### config.mk
export PLATFORM = asap7
export DESIGN_NAME = communicate_receive
export DESIGN_NICKNAME = d
export VERILOG_FILES = /design/src/rtl/communicate_receive.sv
export SDC_FILE = /design/constraint.sdc
export NUM_CORES = 1
export LEC_CHECK = 0
export ABC_AREA = 1
export BUFFER_PORTS_ARGS = -buffer_cell BUFx4_ASAP7_75t_R
export CAP_MARGIN = 30
export CORE_MARGIN = 1
export CORE_UTILIZATION = 54
export CORNER = TC
export CTS_CLUSTER_SIZE = 20
export DETAILED_ROUTE_END_ITERATION = 12
export GPL_ROUTABILITY_DRIVEN = 0
export GPL_TIMING_DRIVEN = 0
export PLACE_DENSITY_LB_ADDON = 0.12
export SLEW_MARGIN = 20
export SYNTH_ARGS = -nofsm -noshare
export SYNTH_HDL_FRONTEND = slang
export SYNTH_SLANG_ARGS = --single-unit
export TNS_END_PERCENT = 100
### constraint.sdc
# times in ps, capacitances in fF
create_clock -name CLOCK_50M -period 400 [get_ports CLOCK_50M]
set_input_delay 100 -clock CLOCK_50M [delete_from_list [all_inputs] [get_ports CLOCK_50M]]
set_output_delay 100 -clock CLOCK_50M [all_outputs]
set_load 3 [all_outputs]
### src/rtl/communicate_receive.sv
// communicate_receive: UART receive path (8N1, LSB first) feeding a
// first-word-fall-through byte FIFO for the packet parser.
// The line is synchronised through two flops. The FSM samples each bit at mid-bit,
// checks the stop bit, and tags the first byte after an idle gap as a frame start.
// Optional feature macro: PARITY_EVEN_EN. It adds an even-parity bit after bit 7
// and a Parity_Err output.
module communicate_receive #(
  parameter int CLK_FREQ       = 50000000,
  parameter int BAUD           = 921600,
  parameter int FIFO_DEPTH     = 16,
  parameter int FRAME_GAP_BITS = 10
) (
  input  logic                          CLOCK_50M,
  input  logic                          RST,
  input  logic                          Rx_Pin,
  input  logic                          Rd_En,
  output logic [7:0]                    Data,
  output logic                          Frame_Start_Sig,
  output logic                          Data_Valid,
  output logic [$clog2(FIFO_DEPTH):0]   Fifo_Count,
  output logic                          Frame_Err,
  output logic                          Overrun_Err
`ifdef PARITY_EVEN_EN
  ,
  output logic                          Parity_Err
`endif
);

  localparam int BIT_CYC  = CLK_FREQ / BAUD;
  localparam int HALF_CYC = BIT_CYC / 2;
  localparam int GAP_CYC  = FRAME_GAP_BITS * BIT_CYC;
  localparam int CYC_W    = $clog2(BIT_CYC + 1);
  localparam int GAP_W    = $clog2(GAP_CYC + 1);
  localparam int PTR_W    = $clog2(FIFO_DEPTH);
  localparam int CNT_W    = PTR_W + 1;

  localparam logic [CYC_W-1:0] BIT_LAST  = CYC_W'(BIT_CYC - 1);
  localparam logic [CYC_W-1:0] HALF_LAST = CYC_W'(HALF_CYC - 1);
  localparam logic [CYC_W-1:0] CYC_ZERO  = {CYC_W{1'b0}};
  localparam logic [CYC_W-1:0] CYC_ONE   = CYC_W'(1'b1);
  localparam logic [GAP_W-1:0] GAP_MAX   = GAP_W'(GAP_CYC);
  localparam logic [GAP_W-1:0] GAP_ZERO  = {GAP_W{1'b0}};
  localparam logic [GAP_W-1:0] GAP_ONE   = GAP_W'(1'b1);
  localparam logic [PTR_W-1:0] PTR_ZERO  = {PTR_W{1'b0}};
  localparam logic [PTR_W-1:0] PTR_ONE   = PTR_W'(1'b1);
  localparam logic [CNT_W-1:0] CNT_ZERO  = {CNT_W{1'b0}};
  localparam logic [CNT_W-1:0] CNT_ONE   = CNT_W'(1'b1);
  localparam logic [CNT_W-1:0] CNT_FULL  = CNT_W'(FIFO_DEPTH);

`ifdef PARITY_EVEN_EN
  typedef enum logic [2:0] {
    ST_IDLE   = 3'd0,
    ST_START  = 3'd1,
    ST_DATA   = 3'd2,
    ST_PARITY = 3'd3,
    ST_STOP   = 3'd4,
    ST_BREAK  = 3'd5
  } state_t;
`else
  typedef enum logic [2:0] {
    ST_IDLE  = 3'd0,
    ST_START = 3'd1,
    ST_DATA  = 3'd2,
    ST_STOP  = 3'd4,
    ST_BREAK = 3'd5
  } state_t;
`endif

  // Even-parity bit that makes the total number of ones in {byte, bit} even.
  function automatic logic even_parity_bit(input logic [7:0] d);
    return ^d;
  endfunction

  // Line synchroniser and edge history.
  logic rx_meta_r;
  logic rx_sync_r;
  logic rx_prev_r;
  logic rx_fall_s;

  // Receiver state.
  state_t           state_r;
  logic [CYC_W-1:0] cyc_cnt_r;
  logic [2:0]       bit_idx_r;
  logic [7:0]       shift_r;
  logic [GAP_W-1:0] gap_cnt_r;
  logic             gap_flag_r;
  logic             push_r;
  logic [8:0]       push_data_r;
  logic             frame_err_r;
`ifdef PARITY_EVEN_EN
  logic             par_bad_r;
  logic             parity_err_r;
`endif

  // FIFO state.
  logic [8:0]       mem_r [FIFO_DEPTH];
  logic [PTR_W-1:0] wr_ptr_r;
  logic [PTR_W-1:0] rd_ptr_r;
  logic [CNT_W-1:0] count_r;
  logic [8:0]       head_r;
  logic             valid_r;
  logic             overrun_r;

  logic             pop_s;
  logic             full_s;
  logic             wr_en_s;
  logic             overrun_s;
  logic [PTR_W-1:0] rd_ptr_nxt_s;
  logic [CNT_W-1:0] count_nxt_s;
  logic [8:0]       head_nxt_s;

  // Two-flop synchroniser plus one history flop; the line idles high after reset.
  always_ff @(posedge CLOCK_50M) begin
    if (RST) begin
      rx_meta_r <= 1'b1;
      rx_sync_r <= 1'b1;
      rx_prev_r <= 1'b1;
    end else begin
      rx_meta_r <= Rx_Pin;
      rx_sync_r <= rx_meta_r;
      rx_prev_r <= rx_sync_r;
    end
  end

  assign rx_fall_s = rx_prev_r & ~rx_sync_r;

  // Receive FSM: start detect, mid-bit sampling, stop check, idle-gap tracking.
  always_ff @(posedge CLOCK_50M) begin
    if (RST) begin
      state_r      <= ST_IDLE;
      cyc_cnt_r    <= CYC_ZERO;
      bit_idx_r    <= 3'd0;
      shift_r      <= 8'h00;
      gap_cnt_r    <= GAP_ZERO;
      gap_flag_r   <= 1'b1;
      push_r       <= 1'b0;
      push_data_r  <= 9'h000;
      frame_err_r  <= 1'b0;
`ifdef PARITY_EVEN_EN
      par_bad_r    <= 1'b0;
      parity_err_r <= 1'b0;
`endif
    end else begin
      push_r      <= 1'b0;
      frame_err_r <= 1'b0;
      gap_cnt_r   <= GAP_ZERO;
`ifdef PARITY_EVEN_EN
      parity_err_r <= 1'b0;
`endif
      case (state_r)
        ST_IDLE: begin
          // Gap counter only runs while idle; a low line restarts it.
          if (!rx_sync_r) begin
            gap_cnt_r <= GAP_ZERO;
          end else if (gap_cnt_r != GAP_MAX) begin
            gap_cnt_r <= gap_cnt_r + GAP_ONE;
          end else begin
            gap_cnt_r  <= gap_cnt_r;
            gap_flag_r <= 1'b1;
          end
          if (rx_fall_s) begin
            state_r   <= ST_START;
            cyc_cnt_r <= CYC_ZERO;
            bit_idx_r <= 3'd0;
          end
        end
        ST_START: begin
          if (cyc_cnt_r == HALF_LAST) begin
            cyc_cnt_r <= CYC_ZERO;
            // A line that is high again at mid start bit was only a glitch.
            if (rx_sync_r) begin
              state_r <= ST_IDLE;
            end else begin
              state_r <= ST_DATA;
            end
          end else begin
            cyc_cnt_r <= cyc_cnt_r + CYC_ONE;
          end
        end
        ST_DATA: begin
          if (cyc_cnt_r == BIT_LAST) begin
            cyc_cnt_r <= CYC_ZERO;
            shift_r   <= {rx_sync_r, shift_r[7:1]};
            if (bit_idx_r == 3'd7) begin
`ifdef PARITY_EVEN_EN
              state_r <= ST_PARITY;
`else
              state_r <= ST_STOP;
`endif
            end else begin
              bit_idx_r <= bit_idx_r + 3'd1;
            end
          end else begin
            cyc_cnt_r <= cyc_cnt_r + CYC_ONE;
          end
        end
`ifdef PARITY_EVEN_EN
        ST_PARITY: begin
          if (cyc_cnt_r == BIT_LAST) begin
            cyc_cnt_r    <= CYC_ZERO;
            par_bad_r    <= (even_parity_bit(shift_r) != rx_sync_r);
            parity_err_r <= (even_parity_bit(shift_r) != rx_sync_r);
            state_r      <= ST_STOP;
          end else begin
            cyc_cnt_r <= cyc_cnt_r + CYC_ONE;
          end
        end
`endif
        ST_STOP: begin
          if (cyc_cnt_r == BIT_LAST) begin
            cyc_cnt_r <= CYC_ZERO;
            if (rx_sync_r) begin
              state_r <= ST_IDLE;
`ifdef PARITY_EVEN_EN
              // A parity-failed byte is dropped even with a good stop bit.
              if (!par_bad_r) begin
                push_r      <= 1'b1;
                push_data_r <= {gap_flag_r, shift_r};
                gap_flag_r  <= 1'b0;
              end
`else
              push_r      <= 1'b1;
              push_data_r <= {gap_flag_r, shift_r};
              gap_flag_r  <= 1'b0;
`endif
            end else begin
              frame_err_r <= 1'b1;
              state_r     <= ST_BREAK;
            end
          end else begin
            cyc_cnt_r <= cyc_cnt_r + CYC_ONE;
          end
        end
        ST_BREAK: begin
          // Wait out a held-low line before looking for a new start bit.
          if (rx_sync_r) begin
            state_r <= ST_IDLE;
          end
        end
        default: begin
          state_r <= ST_IDLE;
        end
      endcase
    end
  end

  assign pop_s     = Rd_En & (count_r != CNT_ZERO);
  assign full_s    = (count_r == CNT_FULL);
  assign wr_en_s   = push_r & (~full_s | pop_s);
  assign overrun_s = push_r & full_s & ~pop_s;

  // Next read pointer, occupancy and head entry for the registered FWFT outputs.
  always_comb begin
    rd_ptr_nxt_s = rd_ptr_r;
    count_nxt_s  = count_r;
    head_nxt_s   = 9'h000;
    if (pop_s) begin
      rd_ptr_nxt_s = rd_ptr_r + PTR_ONE;
    end else begin
      rd_ptr_nxt_s = rd_ptr_r;
    end
    case ({wr_en_s, pop_s})
      2'b10:   count_nxt_s = count_r + CNT_ONE;
      2'b01:   count_nxt_s = count_r - CNT_ONE;
      default: count_nxt_s = count_r;
    endcase
    // The slot being written this cycle becomes the head when nothing older remains.
    if (count_nxt_s == CNT_ZERO) begin
      head_nxt_s = 9'h000;
    end else if (wr_en_s && (wr_ptr_r == rd_ptr_nxt_s)) begin
      head_nxt_s = push_data_r;
    end else begin
      head_nxt_s = mem_r[rd_ptr_nxt_s];
    end
  end

  // FIFO storage; contents need no reset because the pointers define validity.
  always_ff @(posedge CLOCK_50M) begin
    if (wr_en_s) begin
      mem_r[wr_ptr_r] <= push_data_r;
    end
  end

  // FIFO pointers, occupancy and registered head/status outputs.
  always_ff @(posedge CLOCK_50M) begin
    if (RST) begin
      wr_ptr_r  <= PTR_ZERO;
      rd_ptr_r  <= PTR_ZERO;
      count_r   <= CNT_ZERO;
      head_r    <= 9'h000;
      valid_r   <= 1'b0;
      overrun_r <= 1'b0;
    end else begin
      if (wr_en_s) begin
        wr_ptr_r <= wr_ptr_r + PTR_ONE;
      end
      rd_ptr_r  <= rd_ptr_nxt_s;
      count_r   <= count_nxt_s;
      head_r    <= head_nxt_s;
      valid_r   <= (count_nxt_s != CNT_ZERO);
      overrun_r <= overrun_s;
    end
  end

  assign Data            = head_r[7:0];
  assign Frame_Start_Sig = head_r[8];
  assign Data_Valid      = valid_r;
  assign Fifo_Count      = count_r;
  assign Frame_Err       = frame_err_r;
  assign Overrun_Err     = overrun_r;
`ifdef PARITY_EVEN_EN
  assign Parity_Err      = parity_err_r;
`endif

endmodule

==> impl_metrics.yaml, run 1 <==
run_status:
  status: "finished clean"
finish:
  final_nets: 1416
  antennaDiodeCount: 0
  utilization: 0.5977
  drive_gt1_frac: 0.1863
  design_area_um2: 180.1
  area_delta_synth_final_pct: 8.999
  final_cell_count_no_fill: 1556
synthesis:
  netlist-cell-type-count: 31
  async_reset_ff_frac: 0
  synth_top_cell_by_area: "DFFHQNx1"
  synth_common_cells: "DFFHQNx1, INVx1, NOR2x1"
  ys_seq_area_frac: 0.3758
  synth.most_common_cell: "DFFHQNx1"
  netlist_area_um2: 165.3
  yosys_register_bits: 213
  synth_top_area_frac: 0.3758
  synth_area_leaders: "DFFHQNx1, NOR2x1, AO21x1"
  syn-num-nets: 1353
  ys.flop_type: "DFFHQNx1"
  synth_area_per_cell_um2: 0.1226
  ys.warnings.count: 1
  syn-instance-count: 1348
pwr:
  p_sw_frac: 0.4106
  power.density_nw_per_um2: 12500
  clock_power_share: 0.235
  power.internal_mw: 1.327
  switching_power_mw: 0.9242
  p_comb_frac: 0.455
  p_seq_frac: 0.309
  finalPower_mw: 2.251
  ir_worst_vdd_mv: 4.338
  p_leak_nw: 166.9
worst_setup_path:
  crit_fanout: 10
  critPathKind: "flop to flop"
  end_kind: "flop"
  crit_arrival_ps: 477
  startpoint_type: "flop"
  worst-endpoint-required_ps: 486
route:
  drc: 0
  drtIter0Drc: 204
  wire_per_inst_um: 2.292
  vias_per_cell: 7.217
  antenna_left: 0
  vias: 11230
  first_pass_iters: 4
  wl_um: 3567
timing:
  hold_viol: 0
  finalClockSkew_ps: 9.016
  min_period_over_period: 0.9786
  max_slew_margin: 0.6351
  rsz0062_at_grt: "yes"
  slew_violations: 0
  fin_crit_ps: 391.4
  timing.fmax_mhz: 2555
  setup_violations: 0
  worstMarginPinSlew_ps: 116.8
  setup_tns_ps: 0
worst_hold_path:
  worstHoldPathType: "primary input to flop"
floorplan:
  dieArea_um2: 380.0
  rows: 64
  fp.dieH_um: 19.49
  io_pins: 21
  start_util: 0.5483
  die_x_um: 19.49
  fp.coreArea_um2: 301.4
clocking:
  cts_buffers: 27
  ctsLongestPathBuffers: 3
  cts_tree: "built"
  root_buffer: "BUFx4"
  clk_pin_slew_ps: 16
  cts.sinks: 213
  h-tree-depth: 1
  cts_hold_buf: 0
  clkLatencyLatePin_ps: 103
job:
  max-cap-violations: 0
grt:
  grt_max_degree: 15
  overflow: 0
  grt_pass1_vias: 9930
  grt_pass1_wl_um: 5371
  global_route.usage.total: 0.1124
place:
  placed_cells: 1496
  placed_area_um2: 171.0
  port_buffers: 20
  hpwl_um: 2500
[cells in the final DEF (no fill, tap or decap), drive strengths merged, types with 7 or more instances in the layout]
| cell type | count |
|---|---|
| OA211 | 11 |
| INV | 214 |
| AND2 | 19 |
| OAI21 | 80 |
| AO21 | 160 |
| NAND3 | 75 |
| NOR2 | 166 |
| BUF | 154 |
| AND4 | 7 |
| OA21 | 50 |
| DFFHQN | 213 |
| NAND2 | 118 |
| AND3 | 30 |
| AOI21 | 113 |
[area by class of cell]
cell class,instances,area (um2)
Buffer,80,6.546
Tap cell,128,3.732
Clock buffer,43,6.284
Clock inverter,3,0.5395
Sequential cell,213,62.11
Inverter,212,9.346
Multi-Input combinational cell,846,88.52
Timing Repair Buffer,31,3.062
Fill cell,1681,121.3
[per-stage QoR]
stage,hold slack (ps),worst slack (ps)
after floorplan,45.68,9.723
after global placement,46.28,-49.43
after detailed placement,47.92,-50.25
after CTS,24.96,0.1957
after global routing,20.07,-1.167
final,27.91,8.576
[final timing paths]
| check | startpoint | end | slack (ps) | cells past startpoint |
|---|---|---|---|---|
| worst max-delay path | Fifo_Count[2] | head_r[5] | 9 | 14 |
| worst min-delay path | Rx_Pin | rx_meta_r | 28 | 2 |
| worst max register to register | Fifo_Count[2] | head_r[5] | 9 | 14 |
| worst min register to register | rx_meta_r | rx_sync_r | 47 | 1 |
[power groups by stage]
stage | sequential [mW] | clock [mW] | combinational [mW]
floorplan | 0.717 | 0 | 0.816
CTS | 0.697 | 0.533 | 0.986
global placement | 0.719 | 0 | 0.948
finish | 0.696 | 0.530 | 1.03
global route | 0.696 | 0.557 | 1.07
detailed placement | 0.719 | 0 | 0.954
[logic make-up after synthesis]
logic type | after synthesis | synth area share
buf+inv | 292 | 0.09307
fa+ha+maj | 1 | 0.001235
flops | 213 | 0.3758
compound gates | 416 | 0.2620
simple gates | 420 | 0.2620
xor+xnor | 6 | 0.005823
[per-layer routing]
layer / part of all wire / up-vias / GRT usage / wire (um)
M4: 0.094 / 57 / 0.02747 / 337
M1: - / 4451 / - / -
M5: 0.023 / 0 / 0.02133 / 81
M7: 0 / - / 0 / 0
M3: 0.48 / 527 / 0.2264 / 1729
M6: 0 / 0 / 0 / 0
M2: 0.40 / 6194 / 0.2705 / 1418
[timing repair]
item	4_1_cts	5_1_grt
cloned	1	2
resized for setup	5	28
pin swaps	3	4
setup endpoints to repair	10	10
setup buffers	3	8
[sequential cells by signal (all words and copies together), names as in the netlist, 3 cells and up]
| name | cells |
|---|---|
| push_data_r | 9 |
| Fifo_Count | 5 |
| gap_cnt_r | 10 |
| state_r | 3 |
| cyc_cnt_r | 6 |
| wr_ptr_r | 4 |
| mem_r | 144 |
| bit_idx_r | 3 |
| head_r | 9 |
| rd_ptr_r | 4 |
| shift_r | 8 |
[critical path, stage by stage (launching register included)]
cell      delay (ps)
DFFHQNx1          54
BUFx6f            24
NAND2x2           12
NOR2x1            24
AOI21x1           18
BUFx6f            24
BUFx3             23
NAND3x1           23
NAND2x2           29
BUFx3             43
AOI21x1           27
OAI21x1           16
AOI21x1           18
OAI21x1           15
AOI21x1           15
Note: power is estimated with default switching activity, not from simulation.
==> run 2: changes to the inputs <==
- ABC_AREA: 1 -> not set
==> impl_metrics.yaml, run 2 <==
route:
  vias: 11060
  first_pass_iters: 4
  vias_per_cell: 8.117
  drc: 0
  antenna_left: 0
  wire_per_inst_um: 2.609
  drtIter0Drc: 188
  wl_um: 3554
grt:
  gr-usage-m4: 0.02291
  grtUsagem3: 0.2324
  grt_max_degree: 13
  top_usage_layer: "M2"
  grt_pass1_wl_um: 5312
  grt_pass1_vias: 9464
  use_m2: 0.2988
  overflow: 0
  global_route.usage.total: 0.1172
timing:
  fin_crit_ps: 450.2
  max_slew_margin: 0.6906
  holdWs_ps: 29.39
  slew_violations: 0
  setup_violations: 10
  setup_tns_ps: -424.1
  worst_slack_ps: -50.16
  rsz0062_at_grt: "yes"
  finalClockSkew_ps: 7.697
  min_period_over_period: 1.125
  worstMarginPinSlew_ps: 99.01
  timing.fmax_mhz: 2221
  hold_viol: 0
worst_setup_path:
  worst-endpoint-required_ps: 488
  crit_arrival_ps: 538
  r2r_slack_ps: -50
  reg2reg_from: "Fifo_Count[4]"
  crit_fanout: 5
  startpoint_type: "flop"
  critPathKind: "flop to flop"
  crit_path_start: "Fifo_Count[4]"
  end_kind: "flop"
floorplan:
  start_util: 0.5462
  io_pins: 21
  rows: 62
  dieArea_um2: 356.8
  fp.dieH_um: 18.89
  fp.coreArea_um2: 282.0
  die_x_um: 18.89
finish:
  antennaDiodeCount: 0
  final_cell_count_no_fill: 1362
  regMostFlops: "mem_r"
  reg.largest.list: "mem_r x144, gap_cnt_r x10"
  largest_reg_flops: 144
  final_common_cell: "DFFHQNx1"
  final_nets: 1223
  area_delta_synth_final_pct: 8.850
  drive_gt1_frac: 0.3417
  design_area_um2: 167.7
  utilization: 0.5946
  layout_common_cells: "DFFHQNx1, NAND2x1, OA21x2"
synthesis:
  synth_area_leaders: "DFFHQNx1, NAND2x1, OA21x2"
  syn-num-nets: 1168
  async_reset_ff_frac: 0
  synth.most_common_cell: "DFFHQNx1"
  synth_top_cell_by_area: "DFFHQNx1"
  ys.warnings.count: 1
  yosys_register_bits: 213
  ys_seq_area_frac: 0.4032
  synth_area_per_cell_um2: 0.1325
  syn-instance-count: 1163
  netlist_area_um2: 154.1
  synth_top_area_frac: 0.4032
  synth_common_cells: "DFFHQNx1, NAND2x1, OA21x2"
  ys.flop_type: "DFFHQNx1"
  netlist-cell-type-count: 45
clocking:
  ctsLongestPathBuffers: 3
  cts_buffers: 26
  clk_pin_slew_ps: 16
  clkLatencyLatePin_ps: 99
  cts.sinks: 213
  cts_tree: "built"
  h-tree-depth: 1
  root_buffer: "BUFx4"
pwr:
  p_sw_frac: 0.3266
  power.density_nw_per_um2: 12800
  power.internal_mw: 1.445
  p_leak_nw: 169.5
  ir_worst_vdd_mv: 4.007
  p_seq_frac: 0.332
  p_comb_frac: 0.404
  clock_power_share: 0.264
  switching_power_mw: 0.7008
  finalPower_mw: 2.146
run_status:
  status: "finished with violations"
  violations: "setup timing"
worst_hold_path:
  worstHoldPathType: "primary input to flop"
  hp-start: "RST"
place:
  hpwl_um: 2554
  port_buffers: 19
  placed_cells: 1306
  pre_cts_ws_ps: -72.77
  placed_area_um2: 159.6
job:
  max-cap-violations: 0
run 2: cell count changes in the layout (fill, tap and decap cells not counted), moves of 52 or more:
| cell | previous run | this run |
|---|---|---|
| NOR2x1 | 161 | 18 |
| INVx1 | 208 | 82 |
| AO21x1 | 160 | 57 |
| AND3x1 | 30 | 102 |
| NAND3x1 | 74 | 2 |
| OA21x2 | 50 | 113 |
| OAI21x1 | 80 | 28 |
run 2: what timing repair did:
action                                  in CTS  in global routing
pin swaps                                    4                 16
gates resized for setup                      5                  6
gates cloned                                 0                  1
hold buffers                                 0                  0
setup buffers                                5                  3
endpoints found under the setup margin      10                 26
hold endpoints to repair                     0                  0
run 2: kinds of logic (layout without fill, tap and decap cells):
| family | count (synthesis) | count (layout) | synth area share |
|---|---|---|---|
| AOI/OAI and AO/OA | 398 | 398 | 0.2950 |
| xor gates and xnor gates | 16 | 16 | 0.01685 |
| adders and majority gates | 2 | 2 | 0.002177 |
| buffers and inverters | 176 | 251 | 0.07060 |
| DFF | 213 | 213 | 0.4032 |
| and+or+nand+nor | 358 | 358 | 0.2122 |
run 2: final timing paths:
path | depth (start not counted) | endpoint
setup / recovery | 12 | head_r[3]
hold reg to reg | 1 | rx_sync_r
hold / removal | 2 | bit_idx_r[1]
setup reg to reg | 12 | head_r[3]
run 2: per-layer routing:
layer | share of wire | wire length, um
M4 | 0.091 | 325
M5 | 0.013 | 47
M7 | 0 | 0
M2 | 0.41 | 1453
M6 | 0 | 0
M3 | 0.49 | 1727
run 2: cell type report:
cell class	instances	area [um2]
Buffer	91	7.115
Tap cell	124	3.616
Fill cell	1467	114.4
Inverter	84	3.703
Clock buffer	48	7.232
Multi-Input combinational cell	774	81.12
Timing Repair Buffer	28	2.726
Sequential cell	213	62.17
run 2: critical path, stage by stage, from the launching register on:
cell and delay, ps:
DFFHQNx1 64, AND5x2 36, OR3x1 38, INVx2 15, FAx1 57, INVx1 17
OR3x1 28, OA211x2 38, AOI21x1 15, AOI21x1 11, OR3x1 43, BUFx3 30
OA211x2 41
run 2: power groups by stage:
stage,sequential [mW],combinational (mW),clock [mW]
4_1_cts,0.712,0.843,0.569
3_3_place_gp,0.737,0.823,0
6_report,0.712,0.868,0.566
5_1_grt,0.713,0.893,0.592
2_1_floorplan,0.734,0.668,0
3_5_place_dp,0.737,0.825,0
